`config.mk`:
```
export PLATFORM = asap7
export DESIGN_NAME = sgmii_rate_adapter
export DESIGN_NICKNAME = d
export VERILOG_FILES = /design/src/rtl/sgmii_rate_adapter.sv
export SDC_FILE = /design/constraint.sdc
export NUM_CORES = 1
export LEC_CHECK = 0
export ABC_AREA = 1
export BUFFER_PORTS_ARGS = -buffer_cell BUFx2_ASAP7_75t_R
export CAP_MARGIN = 10
export CORE_AREA = 1 1 8.7 8.9
export CORNER = WC
export DETAILED_ROUTE_END_ITERATION = 7
export DIE_AREA = 0 0 9.7 9.9
export PLACE_DENSITY = 0.75
export SYNTH_ARGS = -nofsm -noshare
export SYNTH_HDL_FRONTEND = slang
export SYNTH_SLANG_ARGS = --single-unit
```
`constraint.sdc`:
```
# times in ps, capacitances in fF
create_clock -name CLK -period 380 [get_ports CLK]
set_input_delay 57 -clock CLK [delete_from_list [all_inputs] [get_ports CLK]]
set_output_delay 57 -clock CLK [all_outputs]
set_load 1 [all_outputs]
```
`src/rtl/sgmii_rate_adapter.sv`:
```
// Rate adapter between a byte-per-MAC-strobe GMII and the fixed 125 MHz PCS GMII.
// TX bytes are replicated R times and RX replicas are decimated back to one byte per strobe.
module sgmii_rate_adapter #(
  parameter int REP_100M = 10,
  parameter int REP_10M  = 100,
  parameter int CNT_W    = 7
) (
  input  logic       CLK,
  input  logic       RESET,
  input  logic       SEL_SGMII,
  input  logic [1:0] SGMII_LINK,
  input  logic [7:0] MAC_TXD,
  input  logic       MAC_TX_EN,
  input  logic       MAC_TX_ER,
  output logic       MAC_TX_CE,
  output logic [7:0] MAC_RXD,
  output logic       MAC_RX_DV,
  output logic       MAC_RX_ER,
  output logic       MAC_RX_CE,
  output logic [7:0] PCS_TXD,
  output logic       PCS_TX_EN,
  output logic       PCS_TX_ER,
  input  logic [7:0] PCS_RXD,
  input  logic       PCS_RX_DV,
  input  logic       PCS_RX_ER,
  output logic [1:0] SPEED,
  output logic       SPEED_PEND
);

  localparam logic [1:0] SPD_10M  = 2'b00;
  localparam logic [1:0] SPD_100M = 2'b01;
  localparam logic [1:0] SPD_1G   = 2'b10;

  localparam logic [CNT_W-1:0] MAX_10M  = CNT_W'(REP_10M - 1);
  localparam logic [CNT_W-1:0] MAX_100M = CNT_W'(REP_100M - 1);

  logic [1:0]       req;
  logic [CNT_W-1:0] rep_max;
  logic [CNT_W-1:0] rx_restart;
  logic [CNT_W-1:0] tx_cnt;
  logic [CNT_W-1:0] rx_cnt;
  logic             idle;
  logic             apply;
  logic             pcs_dv_q;
  logic             dv_rise;
  logic             dv_fall;
  logic             rx_sample;
  logic             er_acc;

  // Link code 11 is reserved and treated as gigabit.
  always_comb begin
    req = SPD_1G;
    if (SEL_SGMII && (SGMII_LINK != 2'b11)) begin
      req = SGMII_LINK;
    end
  end

  always_comb begin
    rep_max = '0;
    case (SPEED)
      SPD_10M:  rep_max = MAX_10M;
      SPD_100M: rep_max = MAX_100M;
      default:  rep_max = '0;
    endcase
  end

  assign rx_restart = (rep_max == '0) ? '0 : CNT_W'(1);

  assign idle       = !PCS_TX_EN && !MAC_TX_EN && !PCS_RX_DV && !MAC_RX_DV;
  assign apply      = idle && (req != SPEED);
  assign SPEED_PEND = (req != SPEED);
  assign MAC_TX_CE  = (tx_cnt == '0);

  assign dv_rise   = PCS_RX_DV && !pcs_dv_q;
  assign dv_fall   = !PCS_RX_DV && pcs_dv_q;
  assign rx_sample = (rx_cnt == '0) || dv_rise || dv_fall;

  always_ff @(posedge CLK or posedge RESET) begin
    if (RESET) begin
      SPEED <= SPD_1G;
    end else if (apply) begin
      SPEED <= req;
    end
  end

  always_ff @(posedge CLK or posedge RESET) begin
    if (RESET) begin
      tx_cnt    <= '0;
      PCS_TXD   <= '0;
      PCS_TX_EN <= 1'b0;
      PCS_TX_ER <= 1'b0;
    end else begin
      if (apply || (tx_cnt == rep_max)) begin
        tx_cnt <= '0;
      end else begin
        tx_cnt <= tx_cnt + 1'b1;
      end
      if (MAC_TX_CE) begin
        PCS_TXD   <= MAC_TXD;
        PCS_TX_EN <= MAC_TX_EN;
        PCS_TX_ER <= MAC_TX_ER;
      end
    end
  end

  // DV edges treat the current cycle as window slot 0 so sampling follows the frame.
  always_ff @(posedge CLK or posedge RESET) begin
    if (RESET) begin
      rx_cnt    <= '0;
      pcs_dv_q  <= 1'b0;
      er_acc    <= 1'b0;
      MAC_RXD   <= '0;
      MAC_RX_DV <= 1'b0;
      MAC_RX_ER <= 1'b0;
      MAC_RX_CE <= 1'b0;
    end else begin
      pcs_dv_q  <= PCS_RX_DV;
      MAC_RX_CE <= rx_sample;
      if (apply) begin
        rx_cnt <= '0;
      end else if (dv_rise || dv_fall) begin
        rx_cnt <= rx_restart;
      end else if (rx_cnt == rep_max) begin
        rx_cnt <= '0;
      end else begin
        rx_cnt <= rx_cnt + 1'b1;
      end
      if (rx_sample) begin
        MAC_RXD   <= PCS_RXD;
        MAC_RX_DV <= PCS_RX_DV;
        MAC_RX_ER <= PCS_RX_ER || er_acc;
        er_acc    <= 1'b0;
      end else if (PCS_RX_ER) begin
        er_acc <= 1'b1;
      end
    end
  end

endmodule
```
==> impl_metrics.env, run 1 <==
export IMPL_finalSetupTns_ps=0
export IMPL_hp_class="primary input to flop"
export IMPL_cts_tree="done"
export IMPL_rsz0062_at_grt="yes"
export IMPL_cts_sinks=39
export IMPL_crit_type="flop to primary output"
export IMPL_hp_start="SGMII_LINK[0]"
export IMPL_cts_max_path_buffers=2
export IMPL_die_w_um=9.70
export IMPL_yosys_register_bits=39
export IMPL_initial_core_util_pct=54.4
export IMPL_synth_adder_area_share_pct=0
export IMPL_grt_pass1_vias=2205
export IMPL_required_ps=323
export IMPL_grt_total_usage_pct=7.12
export IMPL_die_area_sq_um=96.0
export IMPL_synth_xor_area_share_pct=6.15
export IMPL_endpoint_kind="primary output"
export IMPL_dominantRegCellSynth="DFFASRHQNx1"
export IMPL_grt_max_degree=24
export IMPL_report_final_slew_viol_count=0
export IMPL_fin_crit_ps=380
export IMPL_ant_nets=0
export IMPL_diodes=0
export IMPL_drc_errors=0
export IMPL_arrival_ps=323
export IMPL_synth_yosys_seq_area_share_pct=46.9
export IMPL_gp_congestion=0.557
export IMPL_grt_pass1_wl_um=894
export IMPL_io_buffers=49
export IMPL_crit_fanout=2
export IMPL_htree_levels=2
export IMPL_areaGrowthSynthToFinish_pct=35.5
export IMPL_via_per_inst=5.28
export IMPL_setup_slack_ps=0.311
export IMPL_worst_pin_slew_ps=113
export IMPL_leakagePower_nw=415
export IMPL_slew_headroom_pct=64.5
export IMPL_wl_um=524
export IMPL_hold_viol_final=0
export IMPL_max_freq_ghz=2.63
export IMPL_multi_input_area_sq_um=13.9
export IMPL_dp_hpwl_um=398
export IMPL_finClkSkew_ps=7.67
export IMPL_vdd_ir_drop_max_mv=3.08
export IMPL_synth_distinct_cells=24
export IMPL_path_clk_slew_ps=51
export IMPL_n_fill_cell=308
export IMPL_postSynthCellCount=228
export IMPL_place_ws_ps=1.46
export IMPL_fin_util_pct=73.7
export IMPL_synth_compound_area_share_pct=11.5
export IMPL_maxCapViolations=0
export IMPL_finalPower_uw=497
export IMPL_clock_tree_root_cell="BUFx2"
export IMPL_period_share_pct=99.9
export IMPL_io_pins=50
export IMPL_syn_avg_cell_area_sq_um=0.138
export IMPL_p_per_area_nw_per_um2=11600
export IMPL_syn_cell_area_sq_um=31.5
export IMPL_nNetsFinal=389
export IMPL_placementRows=28
export IMPL_startpoint_type="flop"
export IMPL_setup_viol=0
export IMPL_register_area_sq_um=14.8
export IMPL_startpoint="tx_cnt[6]"
export IMPL_grt_ovfl_total=0
export IMPL_synthSimpleGateAreaFrac_pct=26.0
export IMPL_drive_gt1_share_pct=37.3
export IMPL_wl_per_cell_um=1.24
export IMPL_firstDrtPassIters=2
export IMPL_core_area_sq_um=58.0
export IMPL_worstReg2RegStart="SPEED[1]"
export IMPL_numCtsBuffers=5
export IMPL_initialDrtViolationCount=22
export IMPL_timing_hold_ws_ps=18.2
export IMPL_vias=2221
export IMPL_synth_warnings=1
export IMPL_dieHeight_um=9.90
export IMPL_clk_latency_ps=78
export IMPL_synth_comb_area_leader="simple AND/OR/NAND/NOR gates"
export IMPL_status="complete, no violations"
export IMPL_synth_async_sr_flop_share_pct=100
==> routing by layer <==
metal / wire (um) / global-route usage [%] / part of all wire (%)
M3: 263 / 14.7 / 50
M7: 0 / 0 / 0
M4: 38 / 2.60 / 7.3
M5: 32 / 3.61 / 6.1
M2: 190 / 14.0 / 36
M6: 0 / 0 / 0
==> through the flow <==
| stage | std cells | cell area [sq um] |
|---|---|---|
| CTS | 415 | 42.0 |
| global route | 421 | 42.7 |
| global placement | 378 | 39.0 |
| floorplan | 266 | 33.2 |
| finish | 421 | 42.7 |
| detailed placement | 378 | 39.0 |
==> report_power, final <==
group          leakage (nW)  internal (mW)  switching (mW)  total, mW
Combinational           314          0.135           0.136      0.271
Sequential             87.9          0.140          0.0292      0.169
Clock                  13.3         0.0270          0.0305     0.0575
Total                   415          0.301           0.195      0.497
==> path summary, 6_finish.rpt <==
| path | end | depth (start not counted) | slack (ps) |
|---|---|---|---|
| max in group asynchronous | MAC_RXD[1] | 4 | 231 |
| min in group asynchronous | PCS_TXD[6] | 3 | 19 |
| max reg2reg | tx_cnt[0] | 9 | 6 |
| min | SPEED[0] | 3 | 18 |
| max | MAC_TX_CE | 5 | 0.3 |
| min reg2reg | PCS_TXD[1] | 1 | 81 |
==> cell usage after synthesis, types with 2 or more instances <==
master	count	share of area, %
AND3x1	4	1.1
NAND2x1	27	7.5
NAND2x2	2	0.92
OAI21x1	16	5.9
DFFASRHQNx1	39	47
NAND3x1	6	3.1
BUFx2	3	0.69
AO21x1	12	3.3
NOR3x1	2	1.0
OR3x1	3	0.83
INVx2	3	0.55
AOI21x1	6	2.2
INVx3	2	0.46
NOR2x1	30	8.3
INVx1	47	6.5
AND2x2	8	2.2
XOR2x2	11	5.6
==> cell type report <==
cell class / instances / share of cell area (%)
clock buffer: 7 / 1.74
inverter: 52 / 5.73
sequential: 39 / 34.6
clock inverter: 1 / 0.171
timing repair buffer: 96 / 17.5
tap: 56 / 3.82
multi-input combinational: 131 / 32.5
tie: 39 / 3.99
==> flip-flops by register name, indices dropped and copies added, names as in the netlist, 2 cells and up <==
| register | flops |
|---|---|
| tx_cnt | 7 |
| PCS_TXD | 8 |
| MAC_RXD | 8 |
| rx_cnt | 7 |
| SPEED | 2 |
==> cells by family (layout without fill, tap and decap cells) <==
| family | count (synthesis) | count (layout) |
|---|---|---|
| and+or+nand+nor | 85 | 85 |
| buffers and inverters | 57 | 156 |
| DFF | 39 | 39 |
| AOI/OAI and AO/OA | 34 | 34 |
| xor gates and xnor gates | 12 | 12 |
| other | 1 | 39 |
==> cell usage in the layout, fill, tap and decap left out, drive strengths merged <==
cell type,netlist,routed
AND2,8,8
AND3,4,4
AO21,12,12
AOI21,6,6
BUF,5,103
DFFASRHQN,39,39
INV,52,53
NAND2,29,29
NAND3,6,6
NOR2,31,31
NOR3,2,2
OAI21,16,16
OR2,1,1
OR3,3,3
OR4,1,1
TIEHI,1,39
XOR2,12,12
==> timing repair <==
| action | in CTS | in global routing |
|---|---|---|
| pin swaps | 3 | 11 |
| endpoints found under the hold margin | 35 | 1 |
| gates resized for setup | 2 | 7 |
| endpoints found under the setup margin | 4 | 16 |
| setup buffers | 8 | 6 |
| hold buffers | 21 | 1 |
| cloned | 0 | 0 |
==> critical path: stages, from the launching register on <==
cell and delay (ps):
DFFASRHQNx1 99, AND3x1 42, INVx1 14, OR3x1 48
INVx2 16, BUFx3 26
Power figures use the tool's default switching activity.
==> run 2, diff against run 1 <==
--- a/config.mk
+++ b/config.mk
@@ -18 +18,2 @@
 export SYNTH_SLANG_ARGS = --single-unit
+export TNS_END_PERCENT = 100
==> constraint.sdc (replaced) <==
# times in ps, capacitances in fF
create_clock -name CLK -period 380 [get_ports CLK]
set_input_delay 76 -clock CLK [delete_from_list [all_inputs] [get_ports CLK]]
set_output_delay 76 -clock CLK [all_outputs]
set_load 1 [all_outputs]
==> impl_metrics.env, run 2 (same netlist as run 1, synthesis figures left out) <==
export IMPL_worstReg2RegStart="SPEED[0]"
export IMPL_core_area_sq_um=58.0
export IMPL_n_fill_cell=338
export IMPL_ant_nets=0
export IMPL_grt_total_usage_pct=7.07
export IMPL_clk_latency_ps=79
export IMPL_gp_congestion=0.520
export IMPL_vdd_ir_drop_max_mv=3.35
export IMPL_rsz0062_at_grt="yes"
export IMPL_cts_tree="done"
export IMPL_endpoint_kind="primary output"
export IMPL_status="complete, but fails checks"
export IMPL_period_share_pct=106
export IMPL_multi_input_area_sq_um=13.8
export IMPL_grt_ovfl_total=0
export IMPL_drive_gt1_share_pct=32.1
export IMPL_final_common_cell="BUFx2"
export IMPL_placementRows=28
export IMPL_io_pins=50
export IMPL_hold_viol_final=0
export IMPL_grt_pass1_vias=2044
export IMPL_areaGrowthSynthToFinish_pct=28.7
export IMPL_finClkSkew_ps=7.58
export IMPL_fin_crit_ps=403
export IMPL_largestRegisters="MAC_RXD: 8 flops, PCS_TXD: 8 flops"
export IMPL_leakagePower_nw=386
export IMPL_placedInstanceArea_sq_um=39.0
export IMPL_r2r_cells=8
export IMPL_wl_per_cell_um=1.30
export IMPL_r2r_slack_ps=10
export IMPL_setup_slack_ps=-22.7
export IMPL_timing_hold_ws_ps=11.7
export IMPL_cts_sinks=39
export IMPL_worst_pin_slew_ps=118
export IMPL_via_per_inst=5.40
export IMPL_max_freq_ghz=2.48
export IMPL_drc_errors=0
export IMPL_dieHeight_um=9.90
export IMPL_design_area_sq_um=40.6
export IMPL_firstDrtPassIters=3
export IMPL_die_w_um=9.70
export IMPL_grt_max_degree=24
export IMPL_die_area_sq_um=96.0
export IMPL_slew_headroom_pct=63.1
export IMPL_path_clk_slew_ps=55
export IMPL_report_final_slew_viol_count=0
export IMPL_register_area_sq_um=14.8
export IMPL_r2r_end="tx_cnt[3]"
export IMPL_dp_hpwl_um=415
export IMPL_crit_type="flop to primary output"
export IMPL_maxCapViolations=0
export IMPL_p_per_area_nw_per_um2=11600
export IMPL_vias=2139
export IMPL_startpoint_type="flop"
export IMPL_required_ps=304
export IMPL_wl_um=514
export IMPL_violations="negative setup slack"
export IMPL_final_cell_mix="BUFx2, INVx1, DFFASRHQNx1, TIEHIx1, NOR2x1"
export IMPL_clock_tree_root_cell="BUFx2"
export IMPL_htree_levels=2
export IMPL_initialDrtViolationCount=37
export IMPL_hp_class="primary input to async pin"
export IMPL_io_buffers=49
export IMPL_setup_viol=2
export IMPL_initial_core_util_pct=54.4
export IMPL_nNetsFinal=365
export IMPL_grt_pass1_wl_um=890
export IMPL_arrival_ps=327
export IMPL_cts_max_path_buffers=2
export IMPL_diodes=0
export IMPL_fin_util_pct=70.0
export IMPL_crit_fanout=2
export IMPL_numCtsBuffers=5
[run 2: cell count changes in the layout (fill, tap and decap cells not counted), sizes merged]
cell  delta
BUF     -26
INV      +1
[run 2: metrics by stage]
stage          instances  setup TNS (ps)  power (mW)  worst slack, ps
6_report             396           -40.2       0.470            -22.7
5_1_grt              396           -67.2       0.492            -35.8
4_1_cts              396           -39.1       0.467            -23.2
3_5_place_dp         380               0       0.412             1.22
3_3_place_gp         380               0       0.410             7.39
2_1_floorplan        266               0       0.355             18.0
[run 2: critical path, stage by stage, from the launching register on]
cell,delay [ps]
DFFASRHQNx1,99
AND3x1,43
INVx1,17
OR3x1,46
INVx2,16
BUFx3,26
[run 2: layer usage]
| layer | share of wire (%) | GRT usage, % | vias up | wire length, um |
|---|---|---|---|---|
| M3 | 47 | 13.4 | 106 | 243 |
| M4 | 7.8 | 2.32 | 38 | 40 |
| M6 | 0 | 0 | 0 | 0 |
| M2 | 39 | 15.9 | 1136 | 200 |
| M5 | 5.6 | 3.25 | 0 | 29 |
| M7 | 0 | 0 | - | 0 |
| M1 | - | - | 859 | - |
[run 2: report_power, final]
part           internal [mW]  switching [mW]  total, mW  leakage (nW)
Combinational          0.126           0.131      0.258           291
Clock                 0.0126          0.0306     0.0433          7.19
Sequential             0.140          0.0291      0.169          87.9
[run 2: area by class of cell]
type | instances | area share, %
sequential | 39 | 36.4
multi-input combinational | 131 | 34.1
timing repair buffer | 72 | 14.1
inverter | 52 | 5.93
tie | 39 | 4.20
tap | 56 | 4.02
clock buffer | 5 | 0.898
clock inverter | 2 | 0.395
[run 2: how the worst max path moves through the flow]
stage                          from   endpoint  slack, ps
final                     tx_cnt[6]  MAC_TX_CE        -23
after global routing      tx_cnt[3]  MAC_TX_CE        -36
after CTS                 tx_cnt[6]  MAC_TX_CE        -23
after detailed placement   SPEED[1]  tx_cnt[2]          1
after global placement    SEL_SGMII  tx_cnt[5]          7
after floorplan            SPEED[1]  tx_cnt[0]         18
[run 2: what timing repair did]
action,in CTS,in global routing
hold buffers,1,0
hold endpoints to repair,1,0
pin swaps,3,4
gates resized for setup,4,8
endpoints found under the setup margin,8,18
setup buffers,8,1
==> run 3, diff against run 2 <==
PLACE_DENSITY = 0.83   (was 0.75)
==> impl_metrics.env, run 3 (same netlist as run 1, synthesis figures left out) <==
export IMPL_status="complete, but fails checks"
export IMPL_violations="negative setup slack"
export IMPL_placementRows=28
export IMPL_diodes=0
export IMPL_cts_max_path_buffers=2
export IMPL_period_share_pct=106
export IMPL_via_per_inst=5.42
export IMPL_worstReg2RegStart="tx_cnt[6]"
export IMPL_placedInstanceArea_sq_um=39.0
export IMPL_cts_sinks=39
export IMPL_setup_slack_ps=-21.5
export IMPL_place_ws_ps=16.8
export IMPL_grt_ovfl_total=0
export IMPL_dieHeight_um=9.90
export IMPL_grt_total_usage_pct=7.13
export IMPL_grt_pass1_wl_um=895
export IMPL_route_m3_wl_um=269
export IMPL_report_final_slew_viol_count=0
export IMPL_cp_top_family="flip-flops"
export IMPL_hold_viol_final=0
export IMPL_cpPeakStageDelay_ps=98
export IMPL_firstDrtPassIters=2
export IMPL_clock_tree_root_cell="BUFx2"
export IMPL_initialDrtViolationCount=6
export IMPL_io_pins=50
export IMPL_dp_cells=379
export IMPL_startpoint_type="flop"
export IMPL_p_per_area_nw_per_um2=12000
export IMPL_vias=2163
export IMPL_initial_core_util_pct=54.4
export IMPL_multi_input_area_sq_um=13.9
export IMPL_die_area_sq_um=96.0
export IMPL_maxCapViolations=0
export IMPL_r2r_slack_ps=12
export IMPL_slew_headroom_pct=58.7
export IMPL_grt_max_degree=23
export IMPL_wl_m4_um=40
export IMPL_path_clk_slew_ps=56
export IMPL_max_freq_ghz=2.49
export IMPL_top_layer_used="M5"
export IMPL_wl_per_cell_um=1.34
export IMPL_leakagePower_nw=394
export IMPL_hp_class="primary input to async pin"
export IMPL_areaGrowthSynthToFinish_pct=30.4
export IMPL_design_area_sq_um=41.1
export IMPL_die_w_um=9.70
export IMPL_worst_pin_slew_ps=132
export IMPL_vdd_ir_drop_max_mv=3.05
export IMPL_critPathBufInv=3
export IMPL_endpoint_kind="primary output"
export IMPL_setup_viol=2
export IMPL_r2r_end="PCS_TX_ER"
export IMPL_rsz0062_at_grt="yes"
export IMPL_drive_gt1_share_pct=33.2
export IMPL_clk_latency_ps=79
export IMPL_r2r_cells=8
export IMPL_largestRegisters="MAC_RXD: 8 flops, PCS_TXD: 8 flops"
export IMPL_arrival_ps=326
export IMPL_htree_levels=2
export IMPL_numCtsBuffers=5
export IMPL_dp_hpwl_um=429
export IMPL_fin_crit_ps=402
export IMPL_finClkSkew_ps=8.34
export IMPL_nNetsFinal=367
export IMPL_cts_tree="done"
export IMPL_startpoint="tx_cnt[6]"
export IMPL_drc_errors=0
export IMPL_fin_util_pct=71.0
export IMPL_final_cell_mix="BUFx2, INVx1, DFFASRHQNx1, TIEHIx1, NOR2x1"
export IMPL_ant_nets=0
export IMPL_crit_fanout=2
export IMPL_crit_path_end="MAC_TX_CE"
export IMPL_path_depth=5
export IMPL_grt_pass1_vias=2056
export IMPL_cp_slowest_cell="DFFASRHQNx1"
export IMPL_final_cell_count_no_fill=399
export IMPL_crit_type="flop to primary output"
export IMPL_required_ps=304
export IMPL_core_area_sq_um=58.0
export IMPL_n_fill_cell=300
export IMPL_gp_congestion=0.540
export IMPL_final_common_cell="BUFx2"
export IMPL_register_area_sq_um=14.8
export IMPL_io_buffers=49
export IMPL_wl_um=534
export IMPL_drt_m2_wl_um=189
export IMPL_worstPathCellList="AND3x1 -> INVx1 -> OR3x1 -> INVx2 -> BUFx3"
==> run 3: changes by cell type in the layout (fill, tap and decap cells not counted) <==
cell / before / now
BUFx8: 0 / 2
NAND2x2: 2 / 3
BUFx2: 67 / 68
NAND2x1: 27 / 26
BUFx4f: 1 / 0
BUFx3: 4 / 5
BUFx5: 0 / 1
INVx4: 1 / 2
INVx3: 3 / 2
INVx1: 45 / 44
==> run 3: worst min-delay path by stage <==
stage	from	endpoint	slack, ps	depth (start not counted)
after floorplan	PCS_RX_DV	pcs_dv_q	57	0
after global placement	PCS_TXD[4]	PCS_TXD[4]	82	1
after detailed placement	PCS_TXD[3]	PCS_TXD[3]	82	1
after CTS	PCS_RXD[5]	MAC_RXD[5]	15	2
after global routing	PCS_RXD[0]	MAC_RXD[0]	10	2
final	RESET	PCS_TXD[6]	16	2
==> run 3: per-stage QoR <==
stage	hold WS (ps)	setup TNS, ps	total power, mW
after floorplan	57.1	0	0.355
after global placement	81.7	0	0.409
after detailed placement	82.3	0	0.414
after CTS	14.8	-29.6	0.482
after global routing	10.3	-51.6	0.514
final	15.6	-27.9	0.494
==> run 3: layout make-up <==
class	instances	area share, %
Inverter	52	5.96
Clock buffer	7	1.74
Multi-Input combinational cell	131	33.7
Clock inverter	1	0.213
Tap cell	56	3.97
Timing Repair Buffer	74	14.3
Sequential cell	39	35.9
Tie cell	39	4.15
==> run 3: where the power goes <==
group	switching, mW	leakage, nW	internal (mW)	total (mW)
Combinational	0.136	293	0.133	0.269
Clock	0.0309	12.7	0.0255	0.0563
Sequential	0.0290	87.9	0.140	0.169
Total	0.196	394	0.298	0.494
==> run 3: timing repair <==
| item | in CTS | in global routing |
|---|---|---|
| pin swaps | 3 | 7 |
| resized for setup | 5 | 6 |
| endpoints found under the setup margin | 2 | 16 |
| setup buffers | 7 | 4 |
| hold buffers | 1 | 0 |
| endpoints found under the hold margin | 1 | 0 |
==> run 3: worst reg2reg max path, stage by stage, from the launching register on <==
cell and delay (ps):
DFFASRHQNx1 98, AND3x1 42, INVx1 15, OR3x1 49
INVx2 17, BUFx2 30, BUFx3 49, NAND2x1 26
OAI21x1 14
==> run 3: per-layer routing <==
metal,track usage (%),vias up
M1,-,863
M2,15.0,1157
M3,14.0,108
M4,2.52,35
M5,3.61,0
M6,0,0
M7,0,-
